==> config.mk <==
export PLATFORM = ihp-sg13g2
export DESIGN_NAME = tennis_core_param
export DESIGN_NICKNAME = d
export VERILOG_FILES = /design/src/rtl/tennis_core_param.sv
export SDC_FILE = /design/constraint.sdc
export NUM_CORES = 1
export LEC_CHECK = 0
export BUFFER_PORTS_ARGS = -buffer_cell sg13g2_buf_2
export CAP_MARGIN = 10
export CORE_ASPECT_RATIO = 0.8
export CORE_MARGIN = 25
export CORE_UTILIZATION = 45
export DETAILED_ROUTE_END_ITERATION = 8
export PLACE_DENSITY_LB_ADDON = 0.1
export SKIP_CTS_REPAIR_TIMING = 1
export SYNTH_ARGS = -nofsm -noshare
export SYNTH_HDL_FRONTEND = slang
export SYNTH_SLANG_ARGS = --single-unit
==> constraint.sdc <==
create_clock -name clock -period 2.7 [get_ports clock]
set_input_delay 0.135 -clock clock [delete_from_list [all_inputs] [get_ports clock]]
set_output_delay 0.135 -clock clock [all_outputs]
set_load 0.1 [all_outputs]
==> src/rtl/tennis_core_param.sv <==
// Two-player LED tennis core with on-chip ball-step timer, scoring, speed ramp
// and a single-player squash mode.
module tennis_core_param #(
  parameter int N_LEDS      = 16,
  parameter int SCORE_W     = 3,
  parameter int WIN_SCORE   = 3,
  parameter int EARLY_LIMIT = 3,
  parameter int SPEED_W     = 26,
  parameter int SPEED_INIT  = 40000000,
  parameter int SPEED_STEP  = 2000000,
  parameter int SPEED_MIN   = 4000000
) (
  input  logic               clock,
  input  logic               reset,
  input  logic [1:0]         hit,
  input  logic               squash,
  input  logic               start,
  output logic [N_LEDS-1:0]  leds,
  output logic [SCORE_W-1:0] score0,
  output logic [SCORE_W-1:0] score1,
  output logic [SPEED_W-1:0] ball_speed,
  output logic               server,
  output logic               winner,
  output logic               hit_ok,
  output logic [1:0]         early,
  output logic [1:0]         miss
);
  localparam int PW = $clog2(N_LEDS);
  localparam int EW = $clog2(EARLY_LIMIT + 1);
  localparam logic [PW-1:0]      LAST     = PW'(N_LEDS - 1);
  localparam logic [SPEED_W-1:0] SPD_INIT = SPEED_W'(SPEED_INIT);
  localparam logic [SPEED_W-1:0] SPD_STEP = SPEED_W'(SPEED_STEP);
  localparam logic [SPEED_W-1:0] SPD_MIN  = SPEED_W'(SPEED_MIN);
  localparam logic [SCORE_W-1:0] WIN      = SCORE_W'(WIN_SCORE);
  localparam logic [EW-1:0]      ELAST    = EW'(EARLY_LIMIT - 1);

  typedef enum logic [2:0] {IDLE, SERVE, RALLY, POINT, GAMEOVER} state_t;

  state_t               state, state_nx;
  logic [PW-1:0]        pos, pos_nx;
  logic                 dir, dir_nx;          // 1 = moving toward player 1
  logic                 sq_mode, sq_mode_nx;
  logic [1:0][EW-1:0]   ecnt, ecnt_nx;
  logic [SPEED_W-1:0]   timer, speed_nx;
  logic [SCORE_W-1:0]   score0_nx, score1_nx;
  logic                 server_nx, winner_nx, hit_ok_nx;
  logic [1:0]           early_nx, miss_nx;
  logic [N_LEDS-1:0]    leds_nx;
  logic                 step, rcv, at_end, lose;
  logic [SPEED_W:0]     spd_dec;

  // >= rather than == so a period shortened mid-count still terminates
  assign step    = timer >= (ball_speed - SPEED_W'(1));
  assign rcv     = dir;
  assign at_end  = pos == (dir ? LAST : '0);
  assign spd_dec = {1'b0, ball_speed} - {1'b0, SPD_STEP};

  always_comb begin
    leds_nx = '0;
    case (state)
      IDLE, SERVE: leds_nx[server ? N_LEDS-1 : 0] = 1'b1;
      GAMEOVER:    leds_nx = {N_LEDS{winner}};
      default:     leds_nx[pos] = 1'b1;
    endcase
  end

  always_comb begin
    state_nx   = state;
    pos_nx     = pos;
    dir_nx     = dir;
    sq_mode_nx = sq_mode;
    ecnt_nx    = ecnt;
    speed_nx   = ball_speed;
    score0_nx  = score0;
    score1_nx  = score1;
    server_nx  = server;
    winner_nx  = winner;
    hit_ok_nx  = 1'b0;
    early_nx   = 2'b00;
    miss_nx    = 2'b00;
    lose       = 1'b0;
    case (state)
      IDLE: if (start) begin
        state_nx   = SERVE;
        score0_nx  = '0;
        score1_nx  = '0;
        sq_mode_nx = squash;
        if (squash) server_nx = 1'b0;
      end
      SERVE: begin
        pos_nx = server ? LAST : '0;
        dir_nx = ~server;
        if (hit[server]) state_nx = RALLY;
      end
      RALLY: begin
        if (sq_mode && dir) begin
          // heading for the wall: it always returns, no speed change
          if (step) begin
            if (at_end) dir_nx = 1'b0;
            else        pos_nx = pos + PW'(1);
          end
        end else if (hit[rcv] && at_end) begin
          dir_nx    = ~dir;
          hit_ok_nx = 1'b1;
          ecnt_nx   = '0;
          speed_nx  = (spd_dec[SPEED_W] || spd_dec[SPEED_W-1:0] < SPD_MIN) ?
                      SPD_MIN : spd_dec[SPEED_W-1:0];
          if (sq_mode && !(&score0)) score0_nx = score0 + SCORE_W'(1);
        end else begin
          if (hit[rcv]) begin
            early_nx[rcv] = 1'b1;
            if (ecnt[rcv] == ELAST) lose = 1'b1;
            else                    ecnt_nx[rcv] = ecnt[rcv] + EW'(1);
          end
          if (!lose && step) begin
            if (at_end) begin
              miss_nx[rcv] = 1'b1;
              lose         = 1'b1;
            end else begin
              pos_nx = dir ? pos + PW'(1) : pos - PW'(1);
            end
          end
          if (lose) begin
            state_nx = POINT;
            if (sq_mode)  score0_nx = '0;
            else if (rcv) score0_nx = score0 + SCORE_W'(1);
            else          score1_nx = score1 + SCORE_W'(1);
          end
        end
      end
      POINT: begin
        speed_nx = SPD_INIT;
        ecnt_nx  = '0;
        state_nx = SERVE;
        if (sq_mode) begin
          server_nx = 1'b0;
        end else begin
          server_nx = ~server;
          if (score0 == WIN || score1 == WIN) begin
            state_nx  = GAMEOVER;
            winner_nx = (score1 == WIN);
          end
        end
      end
      GAMEOVER: if (start || (|hit)) begin
        state_nx   = SERVE;
        score0_nx  = '0;
        score1_nx  = '0;
        sq_mode_nx = squash;
        server_nx  = squash ? 1'b0 : ~winner;
      end
      default: state_nx = IDLE;
    endcase
  end

  always_ff @(posedge clock or posedge reset) begin
    if (reset) begin
      state      <= IDLE;
      pos        <= '0;
      dir        <= 1'b1;
      sq_mode    <= 1'b0;
      ecnt       <= '0;
      timer      <= '0;
      leds       <= N_LEDS'(1);
      score0     <= '0;
      score1     <= '0;
      ball_speed <= SPD_INIT;
      server     <= 1'b0;
      winner     <= 1'b0;
      hit_ok     <= 1'b0;
      early      <= 2'b00;
      miss       <= 2'b00;
    end else begin
      state      <= state_nx;
      pos        <= pos_nx;
      dir        <= dir_nx;
      sq_mode    <= sq_mode_nx;
      ecnt       <= ecnt_nx;
      timer      <= (state_nx != state || step) ? '0 : timer + SPEED_W'(1);
      leds       <= leds_nx;
      score0     <= score0_nx;
      score1     <= score1_nx;
      ball_speed <= speed_nx;
      server     <= server_nx;
      winner     <= winner_nx;
      hit_ok     <= hit_ok_nx;
      early      <= early_nx;
      miss       <= miss_nx;
    end
  end
endmodule

---- Yosys cells after proc, flatten, opt, wreduce, memory -nomap -nowiden ----
Cells that the tools add are included.
operators by class
  bitwise operators ....................... 4
  $add $sub $neg .......................... 8
  order comparisons ....................... 9
  mux-type cells .......................... 97
  reductions and logical operators ........ 31
  equal/unequal tests ..................... 30
operators by type and width
  operator                number
  $mux 26                 4
  $mux 3                  21
  $mux 4                  14
  $pmux 26 s2             1
  $ne 3x3->1 const B      11
  $pmux 16 s2             1
  $mux 1                  31
  $sub 26x21->27 const B  1
  $add 26x1->26 const B   1
  $ge 26x26->1            1
  $lt 26x22->1 const B    1
  $sub 26x1->26 const B   1
  $mux 2                  12
  $ne 2x2->1 const B      9
  $pmux 3 s3              2
  $pmux 4 s2              2
  $pmux 3 s5              1
  $eq 3x2->1 const B      4
  $reduce_and 3->1        4
  $reduce_and 4->1        3
  $lt 4x5->1 const B      2
  $demux 1 s4             2
  $ge 4x1->1 const B      2
  $reduce_and 8->1        1
  27 further kinds        47
storage, ports and cells
  output and inout port bits .............. 55
  bits in registers ....................... 94

---- Longest topological paths before layout ----
Gate-level depths: netlist of run 1.
  depth in word-level cells ............... 21
  mapped depth ............................ 17
  mapped depth without buffers ............ 12

---- Worst setup path after synthesis of run 1 ----
OpenSTA, ideal clock, no wires.
  kind .................................... reg-to-reg
  from .................................... reg ball_speed[13]
  to ...................................... reg timer[24]
  stages on the path, launching flop included .. 17
  required time ........................... 2.572 ns
  setup time .............................. 0.128 ns
  slack ................................... 0.207 ns
  data arrival time ....................... 2.365 ns
  cell sequence ........................... dfrbpq_1 > buf_16 > nand3b_1 > or4_1 > buf_4 > nor4_2 > mux2_1 > o21ai_1 > a21o_1 > o21ai_1 > a21oi_2 > o21ai_1 > buf_4 > a21o_2 > buf_8 > buf_16 > nor3_2
on the way
  cells in the longest elaborated chain, start to end .. 14
RTL lines
  what                    RTL line  RTL
  start, declared         21        output logic [SPEED_W-1:0] ball_speed,
  start signal, assigned  183       ball_speed <= speed_nx;
  $sub 26x1->26 (*)       53        assign step = timer >= (ball_speed - SPEED_W'(1));
  $ge 26x26->1 (*)        53
  $logic_and 1x1->1       115       if (!lose && step) begin
  $mux 1                  115
  $mux 1                  102       end else if (hit[rcv] && at_end) begin
  $mux 1                  96        if (sq_mode && dir) begin
  $mux 1                  82        case (state)
  $mux 3                  123       if (lose) begin
  $mux 3                  102
  $mux 3                  96
  $pmux 3 s5              82
  $ne 3x3->1              179       timer <= (state_nx != state || step) ? '0 : timer + SPEED_W'(1);
  $logic_or 1x1->1 (*)    179
  $mux 26 (*)             179
  end signal, assigned    179
  end, declared           44        logic [SPEED_W-1:0] timer, speed_nx;
Mark *: on every way between the ends. The rest lies on a longest branch, timed or not. The select of a mux whose other input is x is not followed.
A chain may end at the register's enable or synchronous reset.

---- Worst setup path in the final report of run 1 ----
  from .................................... reg ball_speed[13]
  to ...................................... reg timer[4]
The elaborated chain is that of the path after synthesis.

==> qor.txt, run 1 <==
Status -> complete, but fails checks
Violated checks -> max-fanout violations
Final min period -> 2.46 ns
DRT Wirelength -> 21.9 mm
Hold path endpoint -> early[1]$_DFF_PP0_
H-tree Lvls -> 4
Mapped Area -> 10800 sq um
Static Leak -> 786 nW
Initial antenna violation count -> 0
Num CTS Buffers -> 17
Num ports -> 61
Grt ovf -> 0
Netlist cell types -> 40
Routability congestion estimate -> 0.500
Most frequent cells in the layout -> o21ai_1 (92), dfrbpq_1 (87), nand2_1 (71)
Placed cell count -> 779
Final setup fails -> 0
Post-DR wirelength/cell -> 27.0 microns
Yosys reg bits -> 87
Crit path capture type -> register
Hold depth -> 2
# DRC -> 0
P&R area growth vs syn -> 8.53%
NumNets Final -> 810
RR Endpoint -> timer[4]$_DFF_PP0_
WP buf/inv -> 1
Vias in the first global route -> 5352
Crit path cell chain -> nand3b_1 -> or4_1 -> nor4_2 -> o21ai_1 -> a221oi_1 -> and2_1 -> o21ai_1 -> nand2_1 -> o21ai_1 -> a21o_2 -> buf_1 -> nor3_1
DP HPWL -> 17.3 mm
Clock tree sinks -> 87
Worst-margin pin slew -> 0.381 ns
Crit path top cell by count -> o21ai_1
Cell depth of the worst flop-to-flop path -> 12
Max-Cap Viols -> 0
RSZ-0062 raised after global routing -> no
Final Skew -> 0.0111 ns
Final Max Tran Viols -> 0
Max rail drop VDD -> 6.26 mV
Starting density of the core -> 0.461
Crit path kind -> register to register
Hold Crit Class -> primary input to register
Root buffer cell -> buf_8
Tap cell count -> 0
Family with the most delay on the worst path -> simple AND/OR/NAND/NOR gates
Period utilisation layout -> 0.911
Power density over cell area -> 442 nW/um^2
Diode count -> 0
DRT iter0 DRCs -> 240
Die width -> 224 microns
Final cell count without fillers -> 811
Layout cell share with drive strength beyond 1 -> 0.144
Max-fanout violation count -> 1
Core ar. -> 23500 sq um
Commonest non-fill, non-tap cell in the layout -> o21ai_1
Die ar. -> 42200 sq um
Clock latency on the worst-skew pair -> 0.30 ns
Crit path largest cell delay -> 0.36 ns
Clock slew at reported path FFs -> 0.03 ns
Syn_area_per_cell -> 14.8 sq um
Die span in y -> 189 microns
HP Start -> hit[1]
TritonCTS clock tree -> done
Final hold violations -> 0
First-pass GRT wire length -> 35.0 mm
Sequential area share after synthesis -> 0.393
Critical path fanouts, max -> 8
Gate Count Post-Synth -> 733
Largest net degree at the start of global routing -> 17
Critical R2R Launch -> ball_speed[13]$_DFFE_PP0P_
Port Buf Inserts -> 53
Max Clock Freq -> 407 MHz
Post-DR vias/cell -> 6.55
Critical Path AT -> 2.62 ns
Final ANT Viol Nets -> 0
DRT Pass-1 Iters -> 4
Via count -> 5309
Total Routing Usage GR -> 0.0700
Fin Setup TNS -> 0 ns
YS warnings -> 1
Clk buf depth -> 2
R2R Setup Slk -> 0.24 ns
Worst Setup Start Kind -> register
CP required -> 2.86 ns
CP max stage cell -> or4_1
Cell Rows -> 36
Slew margin rel. -> 0.848
[logic make-up (layout without fill, tap and decap cells)]
family / count (synthesis) / in the layout / synth area share
mux: 10 / 10 / 0.0169
xor+xnor: 38 / 38 / 0.0508
simple gates: 321 / 321 / 0.284
buf+inv: 109 / 181 / 0.102
flops: 87 / 87 / 0.393
other cells: 1 / 7 / 0.000669
compound gates: 167 / 167 / 0.153
[sequential cells by signal, summed over array words and instances (netlist names), 3 cells and up]
signal and count:
timer 26, pos 4, state 3, leds 16
ball_speed 19, score0 3, ecnt 4, score1 3
[worst max path at each step]
| stage | startpoint | end | slack, ns | cells past startpoint |
|---|---|---|---|---|
| floorplan | ball_speed[13]$_DFFE_PP0P_ | timer[24]$_DFF_PP0_ | 0.21 | 16 |
| global placement | ball_speed[13]$_DFFE_PP0P_ | timer[4]$_DFF_PP0_ | 0.33 | 11 |
| detailed placement | ball_speed[13]$_DFFE_PP0P_ | timer[1]$_DFF_PP0_ | 0.18 | 12 |
| CTS | ball_speed[13]$_DFFE_PP0P_ | timer[4]$_DFF_PP0_ | 0.17 | 12 |
| global route | ball_speed[13]$_DFFE_PP0P_ | timer[4]$_DFF_PP0_ | 0.05 | 12 |
| finish | ball_speed[13]$_DFFE_PP0P_ | timer[4]$_DFF_PP0_ | 0.24 | 12 |
[synth_stat cells]
master	number	share of area
o21ai_1	92	0.077
dfrbpq_1	87	0.39
nand2_1	71	0.048
nor2_1	52	0.035
inv_1	36	0.018
a21oi_1	35	0.029
buf_1	34	0.023
nand2b_1	30	0.025
nand3_1	26	0.022
buf_4	24	0.032
nor3_1	22	0.018
nor3_2	22	0.033
xnor2_1	21	0.028
nand4_1	17	0.017
xor2_1	17	0.023
a22oi_1	16	0.016
nor2b_1	15	0.013
and2_1	14	0.012
a221oi_1	13	0.017
nand3b_1	10	0.012
a21o_1	9	0.011
mux2_1	9	0.015
or2_1	9	0.0075
nor4_1	7	0.0070
buf_2	6	0.0050
nor4_2	6	0.012
and3_1	5	0.0059
and4_1	5	0.0067
buf_8	5	0.011
or2_2	4	0.0040
buf_16	3	0.013
nor2_2	2	0.0020
or3_1	2	0.0023
a21o_2	1	0.0013
a21oi_2	1	0.0013
inv_2	1	0.00067
mux2_2	1	0.0018
nand2b_2	1	0.0013
or4_1	1	0.0013
tielo	1	0.00067
[where the power goes]
group,total (mW),internal (mW),switching [mW]
clock,1.31,0.896,0.415
sequential,2.19,2.04,0.150
combinational,1.70,0.486,1.21
[layout make-up]
type | instances | area [sq um]
clock buffers | 17 | 749
clock inverters | 9 | 49.0
fillers | 1411 | 11700
inverters | 37 | 203
multi-input cells | 536 | 5470
flip-flops and latches | 87 | 4260
tie cells | 7 | 50.8
repair buffers | 118 | 987
[routing by layer]
layer   wire length [microns]  GRT usage
Metal3                  10400      0.118
Metal5                      0          0
Metal4                    589    0.00123
Metal2                  10900      0.166
[worst register-to-register path, delay by kind of cell, from the launching register on]
family / cells / stage delay (ns)
flops: 1 / 0.24
simple gates: 6 / 1.22
compound gates: 5 / 0.67
buf+inv: 1 / 0.18
[stage by stage]
step | area (sq um) | power (mW) | utilization | hold slack, ns | setup WS (ns)
after floorplan | 10900 | 3.67 | - | 0.194 | 0.207
after global placement | 10900 | 3.88 | 0.464 | 0.292 | 0.334
after detailed placement | 10900 | 3.90 | 0.464 | 0.294 | 0.176
after CTS | 11700 | 5.22 | 0.498 | -0.0523 | 0.166
after global routing | 11800 | 5.46 | 0.501 | 0.0257 | 0.0496
final | 11800 | 5.20 | 0.501 | 0.0422 | 0.241
No activity file was read; power rests on OpenSTA's default activity.
==> run 2: changes to the inputs <==
- CORE_ASPECT_RATIO: 0.8 -> unset
==> run 2 against run 1 <==
  * The run still ends with max-fanout violations unresolved
  * Worst hold slack worse by 0.011 ns
  * Combinational power about the same
  * Die area down 0.23%
  * Wire length up 0.41%
  * Sequential share of layout area about the same
  * Non-clock buffer count up 1
  * Clock power about the same
  * Register-to-register slack better by 0.03 ns
  * Largest power group unchanged
==> qor.txt, run 2 (synthesis gave the netlist of run 1 again) <==
Critical path fanouts, max -> 8
Worst Setup Start Kind -> register
Die ar. -> 42100 sq um
Clock latency on the worst-skew pair -> 0.30 ns
Starting density of the core -> 0.464
Pre-CTS WS -> 0.159 ns
Clk buf depth -> 2
Register area -> 4260 sq um
Tap cell count -> 0
CP required -> 2.86 ns
Slew margin rel. -> 0.835
DP HPWL -> 17.0 mm
Critical Path AT -> 2.59 ns
Max rail drop VDD -> 13.8 mV
Core ar. -> 23400 sq um
Final Max Tran Viols -> 0
Max Clock Freq -> 411 MHz
Via count -> 5315
Hold path endpoint -> early[1]$_DFF_PP0_
GR Layer Usage Metal3 -> 0.117
DRT Wirelength -> 22.0 mm
Max-fanout violation count -> 1
Diode count -> 0
First-pass GRT wire length -> 34.9 mm
Clock power frac -> 0.253
Root buffer cell -> buf_8
Fin Setup TNS -> 0 ns
R2R Setup Slk -> 0.27 ns
Cell Rows -> 40
Num CTS Buffers -> 17
Power density over cell area -> 443 nW/um^2
Final min period -> 2.43 ns
Total internal power -> 3.43 mW
Crit path capture type -> register
Initial antenna violation count -> 0
Crit path kind -> register to register
Net load switching power -> 1.78 mW
Hold depth -> 2
Static Leak -> 781 nW
Hold Crit Class -> primary input to register
Total Routing Usage GR -> 0.0703
RSZ-0062 raised after global routing -> no
Grt Metal4 use -> 0.00167
Global route hottest layer -> Metal2
Worst-margin pin slew -> 0.413 ns
Final Skew -> 0.00733 ns
Final hold violations -> 0
Clock tree sinks -> 87
Final setup fails -> 0
Comb pwr share -> 0.327
HP Start -> hit[1]
Clock slew at reported path FFs -> 0.03 ns
Finished Cell Area -> 11800 sq um
Commonest non-fill, non-tap cell in the layout -> o21ai_1
Worst setup margin -> 0.268 ns
DP Area -> 10900 sq um
Switching share of power -> 0.342
FILL cells -> 1390
Part of the power in registers -> 0.420
Period utilisation layout -> 0.901
Top reg by flops -> timer
Final ANT Viol Nets -> 0
Violated checks -> max-fanout violations
Die width -> 205 microns
Routability congestion estimate -> 0.522
Max-Cap Viols -> 0
Status -> complete, but fails checks
Largest net degree at the start of global routing -> 17
P&R area growth vs syn -> 8.65%
Most frequent cells in the layout -> o21ai_1 (92), dfrbpq_1 (87), nand2_1 (71)
Critical R2R Launch -> ball_speed[13]$_DFFE_PP0P_
Die span in y -> 205 microns
Cell depth of the worst flop-to-flop path -> 12
Footprint of the multi-input gates -> 5470 sq um
Num ports -> 61
Post-DR wirelength/cell -> 27.0 microns
DRT Pass-1 Iters -> 5
RR Endpoint -> timer[5]$_DFF_PP0_
DRT iter0 DRCs -> 243
Port Buf Inserts -> 53
Vias in the first global route -> 5351
NumNets Final -> 811
Grt Metal2 use -> 0.167
Post-DR vias/cell -> 6.55
Grt ovf -> 0
# DRC -> 0
TritonCTS clock tree -> done
Layout cell share with drive strength beyond 1 -> 0.144
Largest register FFs -> 26
H-tree Lvls -> 4
Biggest regs -> timer: 26 flops, ball_speed: 19 flops, leds: 16 flops
[run 2: cell types whose count changed in the layout (fill, tap and decap cells not counted)]
cell and change:
buf_1 +1, buf_4 +1, buf_2 -1
[run 2: how the worst max path moves through the flow]
| stage | from | to | cells after the start |
|---|---|---|---|
| floorplan | ball_speed[13]$_DFFE_PP0P_ | timer[24]$_DFF_PP0_ | 16 |
| global placement | ball_speed[13]$_DFFE_PP0P_ | timer[3]$_DFF_PP0_ | 12 |
| detailed placement | ball_speed[13]$_DFFE_PP0P_ | timer[1]$_DFF_PP0_ | 12 |
| CTS | ball_speed[13]$_DFFE_PP0P_ | timer[4]$_DFF_PP0_ | 12 |
| global route | ball_speed[13]$_DFFE_PP0P_ | timer[3]$_DFF_PP0_ | 12 |
| finish | ball_speed[13]$_DFFE_PP0P_ | timer[5]$_DFF_PP0_ | 12 |
[run 2: stage by stage]
stage / total power [mW] / instances / utilization / hold slack (ns)
3_3_place_gp: 3.87 / 778 / 0.467 / 0.286
2_1_floorplan: 3.67 / 739 / - / 0.194
3_5_place_dp: 3.90 / 778 / 0.467 / 0.295
4_1_cts: 5.23 / 804 / 0.501 / -0.0210
6_report: 5.22 / 812 / 0.504 / 0.0309
5_1_grt: 5.47 / 812 / 0.504 / -0.00109
[run 2: layout make-up]
class | instances | share of cell area
tie cells | 7 | 0.00431
clock inverters | 9 | 0.00416
repair buffers | 119 | 0.0848
inverters | 37 | 0.0172
clock buffers | 17 | 0.0636
flip-flops and latches | 87 | 0.362
multi-input cells | 536 | 0.464
[run 2: critical path: stages, from the launching register on]
cell and delay [ns]:
dfrbpq_1 0.24, nand3b_1 0.25, or4_1 0.36, nor4_2 0.16, mux2_1 0.19, o21ai_1 0.12, a21o_1 0.12, o21ai_1 0.09
a21oi_2 0.16, o21ai_1 0.11, a21o_2 0.20, buf_1 0.18, nor3_1 0.12
[run 2: metal layers]
| metal | wire length [microns] | vias up |
|---|---|---|
| Metal5 | 28 | - |
| Metal4 | 656 | 4 |
| Metal3 | 10100 | 119 |
| Metal2 | 11200 | 2459 |
| Metal1 | - | 2733 |
[run 2: power by group through the flow]
| stage | clock network [mW] | registers (mW) | logic (mW) |
|---|---|---|---|
| finish | 1.32 | 2.19 | 1.71 |
| global route | 1.39 | 2.21 | 1.86 |
| CTS | 1.35 | 2.19 | 1.70 |
| detailed placement | 0 | 2.21 | 1.69 |
| global placement | 0 | 2.20 | 1.68 |
| floorplan | 0 | 2.44 | 1.23 |
==> run 3: changes to the inputs <==
==> constraint.sdc (replaced) <==
create_clock -name clock -period 2.7 [get_ports clock]
set_input_delay 0.405 -clock clock [delete_from_list [all_inputs] [get_ports clock]]
set_output_delay 0.405 -clock clock [all_outputs]
set_load 0.1 [all_outputs]
==> run 3 against run 2 <==
  * Clock power hardly changed
  * The flow still finishes with violations (max-fanout violations)
  * Worst hold slack better by 0.23 ns
  * Wire length is 0.31% lower
  * Sequential share of layout area is 0.11 points higher
  * Combinational power hardly changed
  * Clock skew is 0.0051 ns higher
  * Highest routed layer is now Metal4
  * Critical endpoint is now timer[2]$_DFF_PP0_
  * Utilization is 0.15 points lower
  * Non-clock buffer count is 3 lower
  * Largest power group unchanged
==> qor.txt, run 3 (synthesis gave the netlist of run 1 again) <==
Status -> complete, but fails checks
Violated checks -> max-fanout violations
Crit path top cell by count -> o21ai_1
Hold Crit Class -> primary input to register
DRT iter0 DRCs -> 276
Pre-CTS WS -> 0.179 ns
Max Clock Freq -> 417 MHz
HP Start -> hit[0]
CP max stage cell -> or4_1
Crit path largest cell delay -> 0.35 ns
Post-DR vias/cell -> 6.54
Biggest regs -> timer: 26 flops, ball_speed: 19 flops, leds: 16 flops
Largest net degree at the start of global routing -> 17
Crit path cell chain -> nand2b_1 -> or4_1 -> nor4_2 -> o21ai_1 -> a221oi_1 -> o21ai_1 -> nor3_2 -> nand2_1 -> o21ai_1 -> a21o_2 -> buf_1 -> nor3_1
Initial antenna violation count -> 0
Routability congestion estimate -> 0.523
CP required -> 2.87 ns
Tap cell count -> 0
Largest register FFs -> 26
Max-Cap Viols -> 0
# DRC -> 0
Period utilisation layout -> 0.888
NumNets Final -> 808
Family with the most delay on the worst path -> simple AND/OR/NAND/NOR gates
Fin Setup TNS -> 0 ns
Final min period -> 2.40 ns
Critical path fanouts, max -> 8
Crit path from -> ball_speed[10]$_DFFE_PP0P_
Starting density of the core -> 0.464
Clock tree sinks -> 87
Crit path capture type -> register
Final hold violations -> 0
Final setup fails -> 0
Max rail drop VDD -> 7.54 mV
Final Skew -> 0.0125 ns
DRT Pass-1 Iters -> 4
Critical Path AT -> 2.56 ns
Clock latency on the worst-skew pair -> 0.30 ns
Worst setup margin -> 0.303 ns
Slew margin rel. -> 0.838
Critical R2R Launch -> ball_speed[10]$_DFFE_PP0P_
Num ports -> 61
Total Routing Usage GR -> 0.0702
Worst-margin pin slew -> 0.407 ns
Top reg by flops -> timer
RSZ-0062 raised after global routing -> no
P&R area growth vs syn -> 8.33%
Diode count -> 0
Die span in y -> 205 microns
Crit path kind -> register to register
Clock slew at reported path FFs -> 0.03 ns
R2R Setup Slk -> 0.30 ns
Cell Rows -> 40
Max-fanout violation count -> 1
Worst Setup Start Kind -> register
TritonCTS clock tree -> done
Root buffer cell -> buf_8
Core ar. -> 23400 sq um
H-tree Lvls -> 4
DRT Wirelength -> 21.9 mm
Die ar. -> 42100 sq um
FILL cells -> 1405
Vias in the first global route -> 5449
WP buf/inv -> 1
Clk buf depth -> 2
Die width -> 205 microns
First-pass GRT wire length -> 34.9 mm
Grt ovf -> 0
Num CTS Buffers -> 17
Static Leak -> 778 nW
Final ANT Viol Nets -> 0
DP HPWL -> 17.0 mm
Via count -> 5293
Post-DR wirelength/cell -> 27.1 microns
Hold WS -> 0.264 ns
Commonest non-fill, non-tap cell in the layout -> o21ai_1
Layout cell share with drive strength beyond 1 -> 0.146
Port Buf Inserts -> 53
Most frequent cells in the layout -> o21ai_1 (92), dfrbpq_1 (87), nand2_1 (71)
Final Max Tran Viols -> 0
Power density over cell area -> 444 nW/um^2
-- run 3: layout make-up --
cell class              count  area [sq um]  area share
inverters                  37           203      0.0173
clock buffers              17           749      0.0638
multi-input cells         536          5470       0.466
tie cells                   7          50.8     0.00432
clock inverters             9          49.0     0.00417
repair buffers            116           965      0.0821
flip-flops and latches     87          4260       0.363
-- run 3: metrics by stage --
stage,instances,cell area [sq um],power (mW),util
4_1_cts,804,11700,5.23,0.501
2_1_floorplan,739,10900,3.67,-
3_3_place_gp,778,10900,3.87,0.467
3_5_place_dp,778,10900,3.89,0.467
6_report,809,11800,5.22,0.503
5_1_grt,809,11800,5.47,0.503
-- run 3: where the power goes --
part           switching (mW)  total, mW  internal [mW]
clock network           0.422       1.32          0.896
logic                    1.22       1.71          0.488
registers               0.146       2.19           2.04
-- run 3: final timing paths --
path                                       end  depth (start not counted)
setup / recovery            timer[2]$_DFF_PP0_                         12
hold / removal               miss[0]$_DFF_PP0_                          2
setup reg to reg            timer[2]$_DFF_PP0_                         12
hold reg to reg            ecnt[3]$_DFFE_PP0P_                          2
max in group asynchronous    leds[4]$_DFF_PP0_                          5
min in group asynchronous   timer[3]$_DFF_PP0_                          2
-- run 3: worst reg2reg max path: stages (launching register included) --
cell and delay, ns:
dfrbpq_1 0.24, nand2b_1 0.21, or4_1 0.35, nor4_2 0.22, o21ai_1 0.10, a221oi_1 0.17
o21ai_1 0.16, nor3_2 0.09, nand2_1 0.08, o21ai_1 0.13, a21o_2 0.21, buf_1 0.21
nor3_1 0.08
-- run 3: metal layers --
metal,up-vias,wire [microns],part of all wire,global-route usage
Metal5,-,0,0,0
Metal4,0,424,0.019,0
Metal3,95,10100,0.46,0.117
Metal2,2485,11300,0.52,0.169
Metal1,2713,-,-,-
